[src/rtl/draw_pkg.sv]
// Shared types and constants for the screen-draw sequencer and its pixel-bus mux.
// Latency: n/a (types only).
// Backpressure: n/a (types only).
package draw_pkg;

  localparam int VGA_W = 160;
  localparam int VGA_H = 120;
  localparam int X_W   = 8;
  localparam int Y_W   = 7;
  localparam int C_W   = 3;
  localparam int R_W   = 8;

  typedef enum logic [2:0] {
    IDLE,
    CLR_RUN,
    CLR_REL,
    CIR_RUN,
    CIR_REL,
    DONE
  } sched_state_t;

  // One pixel write toward the VGA adapter.
  typedef struct packed {
    logic [X_W-1:0] x;
    logic [Y_W-1:0] y;
    logic [C_W-1:0] colour;
    logic           plot;
  } pix_t;

  // Circle parameters captured when a request is accepted.
  typedef struct packed {
    logic [X_W-1:0] cx;
    logic [Y_W-1:0] cy;
    logic [R_W-1:0] r;
    logic [C_W-1:0] colour;
  } circ_par_t;

endpackage

[src/rtl/draw_plot_mux.sv]
// Two-way pixel-bus select; forces an all-zero bus when neither source is selected.
// Latency: combinational, zero cycles.
// Backpressure: none; the adapter always accepts a pixel, so plot is passed straight through.
//
// Ports:
//   sel_a / sel_b  in  source select (sel_a has priority; the scheduler never raises both)
//   pix_a / pix_b  in  pixel buses from the two engines
//   pix_o          out selected bus, or zero when idle
module plot_mux
  import draw_pkg::*;
(
  input  logic sel_a,
  input  logic sel_b,
  input  pix_t pix_a,
  input  pix_t pix_b,
  output pix_t pix_o
);

  always_comb begin
    pix_o = '0;
    if (sel_a) begin
      pix_o = pix_a;
    end else if (sel_b) begin
      pix_o = pix_b;
    end
  end

endmodule

[src/rtl/draw_scheduler.sv]
// Sequences one screen draw: clear the frame with the fillscreen engine, then draw one circle.
// Latency: accept + clear time + 1 + circle time + 1 + 1 cycles until done.
// Backpressure: level start/done handshake; done is held until the requester drops start.
//
// Ports:
//   clk, rst_n                     clock, synchronous active-low reset
//   start / done                   request level in, completion level out
//   centre_x/centre_y/radius/colour circle request, captured at accept
//   fill_start, fill_colour        fillscreen control (fill_colour is the constant clear colour)
//   fill_done, fill_x/y/pix_colour/plot  fillscreen status and pixel bus
//   circ_start, circ_cx/cy/r/colour      circle control with captured parameters
//   circ_done, circ_x/y/pix_colour/plot  circle status and pixel bus
//   vga_x/y/colour/plot            single plot port toward the VGA adapter
module draw_scheduler
  import draw_pkg::*;
#(
  parameter logic [C_W-1:0] CLEAR_COLOUR = 3'b000,
  parameter bit             CLEAR_EN     = 1'b1
) (
  input  logic           clk,
  input  logic           rst_n,
  input  logic           start,
  output logic           done,
  input  logic [X_W-1:0] centre_x,
  input  logic [Y_W-1:0] centre_y,
  input  logic [R_W-1:0] radius,
  input  logic [C_W-1:0] colour,
  output logic           fill_start,
  output logic [C_W-1:0] fill_colour,
  input  logic           fill_done,
  input  logic [X_W-1:0] fill_x,
  input  logic [Y_W-1:0] fill_y,
  input  logic [C_W-1:0] fill_pix_colour,
  input  logic           fill_plot,
  output logic           circ_start,
  output logic [X_W-1:0] circ_cx,
  output logic [Y_W-1:0] circ_cy,
  output logic [R_W-1:0] circ_r,
  output logic [C_W-1:0] circ_colour,
  input  logic           circ_done,
  input  logic [X_W-1:0] circ_x,
  input  logic [Y_W-1:0] circ_y,
  input  logic [C_W-1:0] circ_pix_colour,
  input  logic           circ_plot,
  output logic [X_W-1:0] vga_x,
  output logic [Y_W-1:0] vga_y,
  output logic [C_W-1:0] vga_colour,
  output logic           vga_plot
);

  sched_state_t state_q, state_d;
  circ_par_t    par_q, par_d;

  pix_t fill_pix, circ_pix, vga_pix;

  always_comb begin
    state_d = state_q;
    par_d   = par_q;
    case (state_q)
      IDLE: begin
        // done is low in IDLE, but keep the full accept condition so a
        // lingering completion can never re-trigger a sequence.
        if (start && !done) begin
          par_d   = '{cx: centre_x, cy: centre_y, r: radius, colour: colour};
          state_d = CLEAR_EN ? CLR_RUN : CIR_RUN;
        end
      end
      CLR_RUN: if (fill_done) state_d = CLR_REL;
      // One cycle with fill_start low so the engine can drop its done.
      CLR_REL: state_d = CIR_RUN;
      CIR_RUN: if (circ_done) state_d = CIR_REL;
      CIR_REL: state_d = DONE;
      DONE:    if (!start) state_d = IDLE;
      default: state_d = IDLE;
    endcase
  end

  always_ff @(posedge clk) begin
    if (!rst_n) begin
      state_q <= IDLE;
      par_q   <= '0;
    end else begin
      state_q <= state_d;
      par_q   <= par_d;
    end
  end

  // Control outputs decode registered state only: no path from any input.
  assign fill_start  = (state_q == CLR_RUN);
  assign circ_start  = (state_q == CIR_RUN);
  assign done        = (state_q == DONE);
  assign fill_colour = CLEAR_COLOUR;

  assign circ_cx     = par_q.cx;
  assign circ_cy     = par_q.cy;
  assign circ_r      = par_q.r;
  assign circ_colour = par_q.colour;

  assign fill_pix = '{x: fill_x, y: fill_y, colour: fill_pix_colour, plot: fill_plot};
  assign circ_pix = '{x: circ_x, y: circ_y, colour: circ_pix_colour, plot: circ_plot};

  plot_mux u_plot_mux (
    .sel_a (fill_start),
    .sel_b (circ_start),
    .pix_a (fill_pix),
    .pix_b (circ_pix),
    .pix_o (vga_pix)
  );

  assign vga_x      = vga_pix.x;
  assign vga_y      = vga_pix.y;
  assign vga_colour = vga_pix.colour;
  assign vga_plot   = vga_pix.plot;

endmodule
[config.mk]
export PLATFORM = ihp-sg13g2
export DESIGN_NAME = draw_scheduler
export DESIGN_NICKNAME = d
export VERILOG_FILES = /design/src/rtl/draw_pkg.sv /design/src/rtl/draw_plot_mux.sv /design/src/rtl/draw_scheduler.sv
export SDC_FILE = /design/constraint.sdc
export NUM_CORES = 1
export LEC_CHECK = 0
export BUFFER_PORTS_ARGS = -buffer_cell sg13g2_buf_2
export CAP_MARGIN = 20
export CORE_MARGIN = 22
export CORE_UTILIZATION = 46
export CTS_CLUSTER_DIAMETER = 80
export DETAILED_ROUTE_END_ITERATION = 7
export PLACE_DENSITY = 0.82
export SLEW_MARGIN = 5
export SYNTH_ARGS = -nofsm -noshare
export SYNTH_HDL_FRONTEND = slang
export SYNTH_SLANG_ARGS = --single-unit
[constraint.sdc]
create_clock -name clk -period 1.2 [get_ports clk]
set_clock_uncertainty 0.05 [all_clocks]
set_input_delay 0.12 -clock clk [delete_from_list [all_inputs] [get_ports clk]]
set_output_delay 0.12 -clock clk [all_outputs]
set_load 0.02 [all_outputs]
## Word-level counts from Yosys, hierarchy flattened

Cells that the tools add are included.

| word-level totals | value |
|---|---|
| register bits | 29 |
| input port bits | 69 |

| operators by class | value |
|---|---|
| equality and inequality tests | 9 |
| mux-type cells | 7 |
| reductions and logical operators | 5 |

Operator list:

| operator | number |
|---|---|
| 19-bit 2-to-1 mux | 2 |
| 3-bit one-hot mux with 6 select lines | 1 |
| 3-bit 2-to-1 mux | 4 |
| 3-bit by 2-bit == test with 1-bit output, second input constant | 2 |
| 3-bit == test, second input constant | 2 |
| 2-bit by 1-bit != test with 1-bit output, second input constant | 2 |
| 2-bit != test, second input constant | 2 |
| 4-bit AND reduction | 1 |
| 3-bit by 1-bit == test with 1-bit output, second input constant | 1 |
| 3-bit zero test | 1 |
| 2-bit AND reduction | 1 |
| 1-bit logical AND | 1 |
| 1-bit zero test | 1 |

## Longest topological paths before layout

Gate-level depths: netlist of run 1.

| depth | value |
|---|---|
| depth in word-level cells | 5 |
| mapped depth | 6 |

## Cells and area by module

Synthesis of run 1 repeated with hierarchy kept, for this count alone.

| unflattened totals | value |
|---|---|
| cell total of the unflattened synthesis | 213 |
| area, all modules | 3231.4 sq um |

By module, submodules not included:

| module | times used | area each (sq um) | cells each | sequential area each (sq um) |
|---|---|---|---|---|
| draw_scheduler | 1 | 2710.7 | 151 | 1420.7 |
| plot_mux | 1 | 520.7 | 62 | 0.0 |

## Least setup slack after synthesis of run 1

OpenSTA, ideal clock, no wires.

| timing path | value |
|---|---|
| path kind | flip-flop to output port |
| start point | register state_q[0] |
| end point | output vga_colour[2] |
| slack | 0.247 ns |
| data arrival time | 0.783 ns |
| stages on the path, launching flop included | 6 |
| data required time | 1.030 ns |
| cells stage by stage | dfrbpq_1 -> buf_16 -> nor2b_2 -> nor2b_2 -> buf_8 -> a21o_1 |

| on the way | value |
|---|---|
| elaborated cells on any way between the ends | 4 |

RTL lines:

| element | RTL line | text |
|---|---|---|
| start: declaration | draw_scheduler.sv:51 | `sched_state_t state_q, state_d;` |
| start signal: assignment | draw_scheduler.sv:83 | `state_q <= state_d;` |
| 3-bit by 1-bit == test with 1-bit output | draw_scheduler.sv:89 | `assign fill_start = (state_q == CLR_RUN);` |
| net fill_start | draw_scheduler.sv:28 | `output logic fill_start,` |
| 19-bit 2-to-1 mux | draw_plot_mux.sv:21 | `if (sel_a) begin` |
| end: declaration | draw_scheduler.sv:47 | `output logic [C_W-1:0] vga_colour,` |

The timed path passes the listed nets, and every way through them passes these cells.

## Final worst setup path of run 1

| timing path | value |
|---|---|
| start point | register state_q[0] |
| end point | output vga_x[3] |

| on the way | value |
|---|---|
| cells in the longest elaborated chain, start to end | 3 |
| elaborated cells on any way between the ends | 4 |

Ends and longest elaborated chain:

| element | RTL line | text |
|---|---|---|
| 3-bit by 2-bit == test with 1-bit output | draw_scheduler.sv:90 | `assign circ_start = (state_q == CIR_RUN);` |
| 19-bit 2-to-1 mux | draw_plot_mux.sv:23 | `end else if (sel_b) begin` |
| 19-bit 2-to-1 mux * | draw_plot_mux.sv:21 |  |
| end: declaration | draw_scheduler.sv:45 | `output logic [X_W-1:0] vga_x,` |

Mark *: on every way between the ends. The rest lies on a longest branch, timed or not.

==> summary.txt, run 1 <==
Critical path
  – Critical Path AT: approximately 1.0 ns
  – Cells along the critical path: nor2b_2 -> nor2b_2 -> buf_2 -> a21o_1 -> buf_8
  – CP top delay family: simple AND/OR/NAND/NOR gates
  – Slowest stage cell on the critical path: dfrbpq_2
  – Critical path's largest stage delay: roughly 0.2 ns
  – CP most frequent cell: nor2b_2
  – Crit Path Max Fanout: 8
  – Kind of critical path: reg -> out
  – Critical Path RT: a little over 1 ns
  – CP startpoint kind: flop
  – Critical path depth: 5
  – Critical path capture point type: output pin
  – Worst reg-to-reg path cell count: 5
  – Buf+Inv Stages, Crit Path: 2

GRT
  – Total GRT Usage: 0.07840
  – Initial antenna violation count: 0
  – Largest net degree at the start of global routing: 9
  – First-pass GRT wire length: between 10000 and 15000 um
  – Vias in the first global route: 1939
  – Congestion Overflow GR: 0

Route
  – Routed wire length: 9983 um
  – Count of TritonRoute iterations in the first routing pass: 4
  – # DRC: 0
  – DRT iter0 DRCs: around 140
  – Vias: slightly below 2000
  – Vias per cell: 5.073
  – Final ANT Viol Nets: 0
  – Avg WL per Cell: 25.86 um

STA
  – Final Max Tran Viols: 0
  – Slew HR: 0.8639
  – Final hold vios: 0
  – Slew at the pin closest to its max-slew limit: ~0.34 ns
  – Endpoints failing setup: 6
  – Max-fanout violation count: 0
  – Min Tclk post-route: roughly 1.2 ns
  – Setup repair after global routing missed its margin: true
  – PnR worst setup slack: -0.01301 ns
  – Final period utilization: 1.011
  – Fmax: approximately 820 MHz
  – TNS Setup: -0.04096 ns

Layout
  – Nets: ~450
  – Area Growth Syn to Fin: 46.86%
  – Filler instances: between 300 and 400
  – Layout cell share with drive strength beyond 1: 0.3912
  – Final non-filler cell area: 4844 um^2
  – Layout Utilization: 0.6896
  – Fin cells: between 300 and 400
  – Diode count: 0

Synth
  – Cell variety after synth: 27
  – Seq cells post-synth: 29
  – Top-area cell type share of the netlist area: 0.4307
  – Syn. warnings: 1
  – Leading area contributor after synthesis: dfrbpq_1
  – Seq/Total Area, Yosys: 0.4307
  – Syn Inst Count: between 200 and 250
  – Syn Std Cell Area: around 3300 um^2
  – Top cells by area, synth: dfrbpq_1 (43%), nand3_1 (7.7%), a21oi_1 (7.4%), o21ai_1 (7.4%), a21o_1 (7.3%)
  – Avg Cell Area, Syn: approximately 15 um^2

Power and ir drop
  – Net Switching: 577.6 uW
  – Clock power frac: 0.207
  – Comb pwr share: 0.233
  – Sw Ratio: 0.2282
  – P_int: slightly below 2000 uW
  – Sequential share of power: 0.559
  – PD cells: around 520 nW/um^2
  – Maximum vdd ir drop: 0.008184 V
  – PnR Total Power: 2532 uW
  – Leakage: 0.1691 uW

Clock tree
  – Worst-Skew Late Latency: ~0.22 ns
  – Clk sinks: 29
  – Clock Path Buffers: 2
  – CTS root buffer: buf_4
  – CTS tree: done
  – # H-tree levels: 3
  – CTS Buf Count: 9
  – Worst-path clk slew: approximately 0.040 ns

Floorplan
  – Core area: between 7000 and 8000 um^2
  – Die footprint: around 17000 um^2
  – Die X: 128.7 um
  – # Taps: 0
  – Starting Density: 0.4695
  – I/O Pins: 120
  – DIE HEIGHT: roughly 130 um
  – Num rows: 22

Min path
  – Hold Crit Depth: 3
  – HP Class: in -> reg

Outcome
  – Failing checks: setup timing
  – Status: finished with violations

Placed design
  – Area post-placement: approximately 4400 um^2
  – I/O Buffers: around 120
  – Post-detail-place hpwl: around 7700 um
  – Placer Congestion: roughly 0.6
  – DP Cell Count: between 300 and 400

Run
  – Max cap viols: 0
kinds of logic (layout without fill, tap and decap cells):
kind of cell	after synthesis	count (layout)	share of synthesized area
other	2	32	0.004400
buffers and inverters	44	186	0.1672
and+or+nand+nor	64	64	0.1683
DFF	29	29	0.4307
AOI/OAI and AO/OA	75	75	0.2294
power groups by stage:
stage	registers, uW	logic (uW)	clock network, uW
after CTS	1410	554	540
after global routing	1420	633	592
final	1420	591	525
after floorplan	1460	316	0
after global placement	1430	490	0
after detailed placement	1430	499	0
layout make-up:
cell class	count	area (um^2)	area share
inverters	21	116.1	0.02397
tie cells	32	232.2	0.04794
clock inverters	3	16.33	0.003371
clock buffers	9	130.6	0.02697
repair buffers	153	1586	0.3273
flip-flops and latches	29	1426	0.2944
multi-input cells	139	1337	0.2760
Yosys cell counts:
master	number
tiehi	1
nor2_1	20
nand2_1	3
nor3_1	1
dlygate4sd2_1	1
tielo	1
nand2b_1	3
buf_8	9
buf_16	2
a21o_1	19
nor2b_1	2
and2_1	1
nand3b_1	2
inv_2	1
or2_1	1
buf_1	5
dfrbpq_1	29
a221oi_1	1
a21oi_1	27
nor2_2	1
buf_2	1
inv_1	20
o21ai_1	27
a22oi_1	1
nor2b_2	2
nand3_1	28
buf_4	5
state kept, by name, indices dropped and copies added, names as in the netlist:
signal       cells
circ_cy          7
state_q          3
circ_r           8
circ_colour      3
circ_cx          8
cell usage in the layout (no fill, tap or decap), types with 3 or more instances in the layout:
cell,instances
a21o_1,19
a21oi_1,27
buf_1,25
buf_2,110
buf_4,11
buf_8,16
dfrbpq_1,26
dfrbpq_2,3
inv_1,23
nand2_1,3
nand2b_1,3
nand3_1,28
nor2_1,13
nor2_2,8
o21ai_1,27
tiehi,29
tielo,3
per-layer routing:
metal / track usage / up-vias / wire (um)
Metal5: 0 / - / 0
Metal4: 0 / 0 / 358
Metal3: 0.1101 / 61 / 3777
Metal2: 0.2178 / 849 / 5847
Metal1: - / 1048 / -
final timing paths:
path                                    to  slack [ns]         from
worst max-delay path              vga_x[3]       -0.01   state_q[0]
worst min-delay path            circ_cx[4]        0.02  centre_x[4]
worst max register to register  circ_cy[5]        0.12   state_q[2]
worst min register to register   circ_r[5]        0.25    circ_r[5]
through the flow:
step           worst slack [ns]  hold slack [ns]
4_1_cts                -0.02456          0.01156
3_3_place_gp             0.1837           0.2432
6_report               -0.01301          0.02264
3_5_place_dp             0.1292           0.2489
5_1_grt                -0.07261         0.006884
2_1_floorplan            0.2473           0.1555
worst reg2reg max path: cells and delay by family (launching register included):
| kind | cells | stage delay [ns] |
|---|---|---|
| AO/OA/AOI/OAI | 1 | 0.10 |
| AND/OR/NAND/NOR | 2 | 0.28 |
| buffers and inverters | 2 | 0.31 |
| flip-flops | 1 | 0.21 |
timing repair:
action,in CTS,in global routing
resized for setup,19,17
hold buffers,0,0
pin swaps,5,5
setup buffers,5,6
setup endpoints to repair,18,21
Note: power is estimated with default switching activity, not from simulation.
==> inputs of run 2 (changes only) <==
--- a/config.mk
+++ b/config.mk
@@ -8,10 +8,10 @@
 export BUFFER_PORTS_ARGS = -buffer_cell sg13g2_buf_2
 export CAP_MARGIN = 20
 export CORE_MARGIN = 22
-export CORE_UTILIZATION = 46
+export CORE_UTILIZATION = 49
 export CTS_CLUSTER_DIAMETER = 80
 export DETAILED_ROUTE_END_ITERATION = 7
-export PLACE_DENSITY = 0.82
+export PLACE_DENSITY = 0.87
 export SLEW_MARGIN = 5
 export SYNTH_ARGS = -nofsm -noshare
 export SYNTH_HDL_FRONTEND = slang
==> constraint.sdc (replaced) <==
create_clock -name clk -period 1.5 [get_ports clk]
set_clock_uncertainty 0.05 [all_clocks]
set_input_delay 0.15 -clock clk [delete_from_list [all_inputs] [get_ports clk]]
set_output_delay 0.15 -clock clk [all_outputs]
set_load 0.02 [all_outputs]
==> run 2 against run 1 <==
Hold slack better by 0.030 ns. Cell count fell by 3.1%. Critical path type unchanged. Die area down 4.1%. Critical path depth did not move. Largest cell class is now registers. Power fell by 23%. Sequential cell count did not move. Critical endpoint is now vga_y[5]. The flow now finishes without violations. Core utilization about the same. Via count shrank 4.4%. Highest routed layer unchanged. First-iteration DRC count is 19% lower.
==> summary.txt, run 2 (synthesized netlist as in run 1, its figures left out) <==
Clock tree
  – Postcts setup bufs: 0 (-5)
  – CTS root buffer: buf_4
  – Worst-path clk slew: 0.04 ns (about the same)
  – Hold-fix buffers, CTS: 0 (unchanged)
  – Clock Path Buffers: 2 (unchanged)
  – # H-tree levels: 3 (unchanged)
  – CTS tree: done
  – CTS Buf Count: 9 (unchanged)
  – Worst-Skew Late Latency: 0.21 ns (about the same)
  – Post-CTS Resized: 0 (-19)
  – Clk sinks: 29 (unchanged)

Floorplan
  – I/O Pins: 120 (unchanged)
  – Num rows: 21 (-4.5%)
  – Core area: 6477 um^2 (-7.8%)
  – # Taps: 0 (unchanged)
  – DIE HEIGHT: 126.0 um (-2.0%)
  – Die footprint: 15890 um^2 (-4.1%)
  – Starting Density: 0.5092 (+0.03972)
  – Die X: 126.0 um (-2.0%)

STA
  – Setup repair after global routing missed its margin: false
  – Final Max Tran Viols: 0 (unchanged)
  – Fmax: 737.1 MHz
  – Final period utilization: 0.9044
  – Final hold vios: 0 (unchanged)
  – Min Hold Slack: 0.05312 ns (+0.03049 ns)
  – Max-fanout violation count: 0 (unchanged)
  – Endpoints failing setup: 0 (-6)
  – PnR worst setup slack: 0.1434 ns (+0.1564 ns)
  – Min Tclk post-route: 1.357 ns
  – Slew HR: 0.9094 (+0.04555)
  – Slew at the pin closest to its max-slew limit: 0.2271 ns (-0.1142 ns)
  – TNS Setup: 0 ns (+0.04096 ns)

Min path
  – HP Class: in -> reg
  – Hold Crit Depth: 3 (unchanged)
  – Min-delay src: centre_x[5]

Critical path
  – Kind of critical path: reg -> out
  – CP most frequent cell: nor2b_2
  – Worst setup endpoint: vga_y[5]
  – Slowest stage cell on the critical path: dfrbpq_1
  – Critical path depth: 5 (unchanged)
  – Worst Setup SP: state_q[0]
  – CP top delay family: simple AND/OR/NAND/NOR gates
  – CP startpoint kind: flop
  – Critical path capture point type: output pin
  – Buf+Inv Stages, Crit Path: 2 (unchanged)
  – Worst reg-to-reg path cell count: 5 (unchanged)
  – Worst R2R Start: state_q[0]
  – Critical path's largest stage delay: 0.21 ns (about the same)
  – R2r setup slk: 0.32 ns (+0.20 ns)
  – Crit Path Max Fanout: 8 (unchanged)
  – Critical Path RT: 1.30 ns (+0.27 ns)
  – Critical Path AT: 1.16 ns (+0.12 ns)
  – Worst R2R End: circ_colour[0]
  – Cells along the critical path: nor2b_2 -> nor2b_2 -> buf_1 -> a21o_1 -> buf_2

Layout
  – Sequential cell area: 1421 um^2 (-0.38%)
  – Most common cell after layout, fill and taps aside: buf_2
  – Area of the multi-input gates: 1312 um^2 (-1.9%)
  – Commonest cells after routing, fill and taps aside: buf_2 (119), dfrbpq_1 (29), tiehi (29), nand3_1 (28)
  – Diode count: 0 (unchanged)
  – Layout cell share with drive strength beyond 1: 0.3529 (-0.03825)
  – Filler instances: 347 (-5.7%)
  – Nets: 442 (-2.6%)
  – Area Growth Syn to Fin: 35.42%

Route
  – Routed wire length: 9032 um (-9.5%)
  – # DRC: 0 (unchanged)
  – Vias per cell: 5.005 (-1.3%)
  – DRT iter0 DRCs: 113 (-19%)
  – Count of TritonRoute iterations in the first routing pass: 4 (unchanged)
  – Vias: 1872 (-4.4%)
  – Avg WL per Cell: 24.15 um (-6.6%)
  – Final ANT Viol Nets: 0 (unchanged)

GRT
  – Largest net degree at the start of global routing: 9 (unchanged)
  – Congestion Overflow GR: 0 (unchanged)
  – First-pass GRT wire length: 12970 um (-3.5%)
  – Vias in the first global route: 1836 (-5.3%)
  – Total GRT Usage: 0.07655 (-0.001856)
  – Initial antenna violation count: 0 (unchanged)

Power and ir drop
  – Sequential share of power: 0.584 (+0.025)
  – Comb pwr share: 0.203 (-0.030)
  – Clock power frac: 0.213 (+0.006)
  – Maximum vdd ir drop: 0.003359 V (-59%)
  – P_int: 1502 uW (-23%)
  – Sw Ratio: 0.2247 (-0.003473)
  – PnR Total Power: 1937 uW (-23%)
  – PD cells: 433.7 nW/um^2 (-17%)
  – Net Switching: 435.3 uW (-25%)
  – Leakage: 0.1493 uW (-12%)

Outcome
  – Status: complete, no violations

Placed design
  – Place WS: 0.3507 ns (+0.2215 ns)
  – I/O Buffers: 116 (unchanged)
  – Placer Congestion: 0.5923 (+1.5%)
  – Post-detail-place hpwl: 7625 um (-0.57%)

Run
  – Max cap viols: 0 (unchanged)
## run 2: cell types whose count changed in the layout (fill, tap and decap cells not counted), moves of 3 or more
cell	before	now
nor2_2	8	1
dfrbpq_2	3	0
buf_8	16	0
dfrbpq_1	26	29
buf_2	110	119
nor2_1	13	20
buf_1	25	22
## run 2: worst min-delay path by stage
stage	endpoint
3_5_place_dp	circ_r[1]
2_1_floorplan	state_q[0]
4_1_cts	circ_colour[1]
6_report	circ_cx[5]
3_3_place_gp	circ_colour[1]
5_1_grt	circ_colour[2]
## run 2: layer usage
metal	vias up	track usage	wire length, um
Metal1	1027	-	-
Metal2	819	0.2066	5172
Metal3	26	0.1117	3778
Metal4	0	0	80
Metal5	-	0	0
## run 2: metrics by stage
| stage | area [um^2] | utilization | instances |
|---|---|---|---|
| finish | 4467 | 0.6896 | 374 |
| global route | 4467 | 0.6896 | 374 |
| CTS | 4467 | 0.6896 | 374 |
| detailed placement | 4320 | 0.6669 | 362 |
| global placement | 4320 | 0.6669 | 362 |
| floorplan | 3516 | - | 244 |
## run 2: area by class of cell
type / count / share of cell area
clock buffers: 9 / 0.02924
repair buffers: 141 / 0.2774
clock inverters: 3 / 0.003656
tie cells: 32 / 0.05199
multi-input cells: 139 / 0.2937
inverters: 21 / 0.02600
flip-flops and latches: 29 / 0.3180
## run 2: power groups by stage
stage / combinational [uW] / clock [uW] / sequential, uW
global route: 427 / 455 / 1130
floorplan: 253 / 0 / 1170
detailed placement: 390 / 0 / 1140
finish: 393 / 412 / 1130
global placement: 383 / 0 / 1140
CTS: 392 / 421 / 1130
## run 2: worst min-delay path: cells and delay by family
family | cells | cell delay [ns]
buffers and inverters | 1 | 0.06
AND/OR/NAND/NOR | 1 | 0.03
AO/OA/AOI/OAI | 1 | 0.05
==> inputs of run 3 (changes only) <==
--- a/config.mk
+++ b/config.mk
@@ -15,4 +15,5 @@
 export SLEW_MARGIN = 5
 export SYNTH_ARGS = -nofsm -noshare
 export SYNTH_HDL_FRONTEND = slang
+export SYNTH_HIERARCHICAL = 1
 export SYNTH_SLANG_ARGS = --single-unit
==> run 3 against run 2 <==
Clock power increased by 1%. Sequential cell count did not move. First-iteration DRC count decreased by 19%. Sequential share of layout area up 0.22 points. Global-route usage rose by 0.38 points. Via count grew 4.2%. Combinational power is 2% higher. Non-clock buffer count did not move. Power rose by 0.73%. Design area fell by 0.69%. Critical path depth is 1 higher. Largest cell class unchanged.
==> summary.txt, run 3 <==
Outcome
  – Status: complete, no violations

Critical path
  – Critical path capture point type: output pin
  – Critical Path RT: 1.30 ns (about the same)
  – Critical Path AT: 1.19 ns (+0.03 ns)
  – Crit Path Max Fanout: 8 (unchanged)
  – Kind of critical path: reg -> out
  – CP startpoint kind: flop

Clock tree
  – Clk sinks: 29 (unchanged)
  – Clock Path Buffers: 2 (unchanged)
  – Worst-Skew Late Latency: 0.22 ns (about the same)
  – Worst-path clk slew: 0.04 ns (about the same)
  – # H-tree levels: 3 (unchanged)
  – CTS tree: done
  – CTS Buf Count: 9 (unchanged)
  – CTS root buffer: buf_4

Floorplan
  – # Taps: 0 (unchanged)
  – I/O Pins: 120 (unchanged)
  – Core area: 6439 um^2 (-0.59%)
  – Die footprint: 15680 um^2 (-1.3%)
  – DIE HEIGHT: 125.2 um (-0.66%)
  – Die X: 125.2 um (-0.66%)
  – Starting Density: 0.5018 (-0.007412)
  – Num rows: 21 (unchanged)

Synth
  – Seq/Total Area, Yosys: 0.4396 (+0.008948)
  – Synth top cells by count: o21ai_1 (46), dfrbpq_1 (29), nand3_1 (28), a21oi_1 (27), nand2_1 (22)
  – Cell variety after synth: 25 (-7.4%)
  – Seq cells post-synth: 29 (unchanged)
  – Multiplexer area fraction after synthesis: 0 (unchanged)
  – Leading area contributor after synthesis: dfrbpq_1
  – Syn Std Cell Area: 3231 um^2 (-2.0%)
  – Top cells by area, synth: dfrbpq_1 (44%), o21ai_1 (13%), nand3_1 (7.9%), a21oi_1 (7.6%), buf_8 (7.3%)
  – Top-area cell type share of the netlist area: 0.4396 (+0.008948)
  – Compound-Gate Fraction of Synth Area: 0.2128 (-0.01657)
  – Syn Inst Count: 213 (-0.47%)
  – Post-synthesis xor/xnor area fraction: 0 (unchanged)
  – Top FF cell, synth: dfrbpq_1
  – Simple-gate share of the synthesized area: 0.1729 (+0.004620)
  – Largest family of logic cells by synthesized area: compound AO/OA/AOI/OAI gates
  – Syn. warnings: 4 (+3)
  – Avg Cell Area, Syn: 15.17 um^2 (-1.6%)
  – Count leader, synth: o21ai_1

GRT
  – Initial antenna violation count: 0 (unchanged)
  – Congestion Overflow GR: 0 (unchanged)
  – Largest net degree at the start of global routing: 9 (unchanged)
  – Vias in the first global route: 1882 (+2.5%)
  – First-pass GRT wire length: 13260 um (+2.2%)
  – Total GRT Usage: 0.08031 (+0.003767)

Route
  – DRT iter0 DRCs: 92 (-19%)
  – Final ANT Viol Nets: 0 (unchanged)
  – Vias per cell: 5.217 (+4.2%)
  – Count of TritonRoute iterations in the first routing pass: 5 (+1)
  – Vias: 1951 (+4.2%)
  – Routed wire length: 9202 um (+1.9%)
  – Avg WL per Cell: 24.60 um (+1.9%)
  – # DRC: 0 (unchanged)

STA
  – Slew at the pin closest to its max-slew limit: 0.3445 ns (+0.1173 ns)
  – TNS Setup: 0 ns (unchanged)
  – Final hold vios: 0 (unchanged)
  – Final period utilization: 0.9289 (+0.02453)
  – Fmax: 717.7 MHz (-2.6%)
  – Min Tclk post-route: 1.393 ns (+0.03679 ns)
  – Max-fanout violation count: 0 (unchanged)
  – Min Hold Slack: 0.05101 ns (-0.002116 ns)
  – Slew HR: 0.8626 (-0.04679)
  – Setup repair after global routing missed its margin: false
  – Final Max Tran Viols: 0 (unchanged)
  – Endpoints failing setup: 0 (unchanged)

Power and ir drop
  – PnR Total Power: 1952 uW (+0.73%)
  – Maximum vdd ir drop: 0.003623 V (+7.9%)
  – PD cells: 439.9 nW/um^2 (+1.4%)
  – Leakage: 0.1534 uW (+2.7%)

Placed design
  – Placer Congestion: 0.5747 (-3.0%)
  – Post-detail-place hpwl: 7659 um (+0.46%)
  – I/O Buffers: 116 (unchanged)
  – DP Cell Count: 361 (-0.28%)

Min path
  – HP Class: in -> reg

Layout
  – Commonest cells after routing, fill and taps aside: buf_2 (119), o21ai_1 (46), dfrbpq_1 (29), tiehi (29), nand3_1 (28)
  – Filler instances: 338 (-2.6%)
  – Layout cell share with drive strength beyond 1: 0.3610 (+0.008021)
  – Area Growth Syn to Fin: 37.28%
  – Fin cells: 374 (unchanged)
  – Most common cell after layout, fill and taps aside: buf_2
  – Nets: 442 (unchanged)
  – Diode count: 0 (unchanged)
  – Layout Utilization: 0.6889 (-0.0007100)

Run
  – Max cap viols: 0 (unchanged)
-- run 3: routing by layer --
layer / vias to the layer above / GRT usage / routed length [um]
Metal5: - / 0 / 24
Metal3: 44 / 0.1087 / 3496
Metal1: 1024 / - / -
Metal4: 3 / 0.0003030 / 164
Metal2: 880 / 0.2276 / 5516
-- run 3: kinds of logic (layout without fill, tap and decap cells) --
group,Yosys count,after routing
buffers and inverters,42,173
AO/OA/AOI/OAI,75,75
other,2,32
AND/OR/NAND/NOR,65,65
flip-flops,29,29
-- run 3: final cells by class --
type                            count  area [um^2]  share of cell area
Clock buffer                        9        130.6             0.02945
Clock inverter                      3        16.33            0.003681
Inverter                           20        110.7             0.02495
Multi-Input combinational cell    140         1254              0.2826
Sequential cell                    29         1421              0.3202
Tie cell                           32        232.2             0.05235
Timing Repair Buffer              141         1272              0.2867
-- run 3: final timing paths --
| path | startpoint | endpoint | slack [ns] | depth (start not counted) |
|---|---|---|---|---|
| hold reg to reg | circ_r[1] | circ_r[1] | 0.26 | 2 |
| setup / recovery | state_q[1] | vga_y[0] | 0.11 | 6 |
| setup reg to reg | state_q[1] | circ_cy[2] | 0.33 | 4 |
| hold / removal | centre_x[6] | circ_cx[6] | 0.05 | 3 |
-- run 3: what timing repair did --
action	CTS	global route
setup buffers	0	1
hold buffers	0	0
endpoints found under the setup margin	19	19
resized for setup	3	2
-- run 3: worst max-delay path: stages (launching register included) --
cell and delay [ns]:
dfrbpq_1 0.25, buf_2 0.14, and2_1 0.11, nand2b_2 0.08, buf_2 0.13, o21ai_1 0.12, buf_2 0.13
-- run 3: stage by stage --
step | instance area [um^2] | setup WS [ns]
6_report | 4436 | 0.1066
5_1_grt | 4436 | 0.02853
4_1_cts | 4424 | 0.02150
3_5_place_dp | 4269 | 0.1624
3_3_place_gp | 4269 | 0.2660
2_1_floorplan | 3449 | 0.2235
-- run 3: where the power goes --
| group | total, uW | switching (uW) | internal, uW |
|---|---|---|---|
| clock network | 418 | 193 | 225 |
| registers | 1130 | 20.2 | 1110 |
| logic | 401 | 235 | 166 |
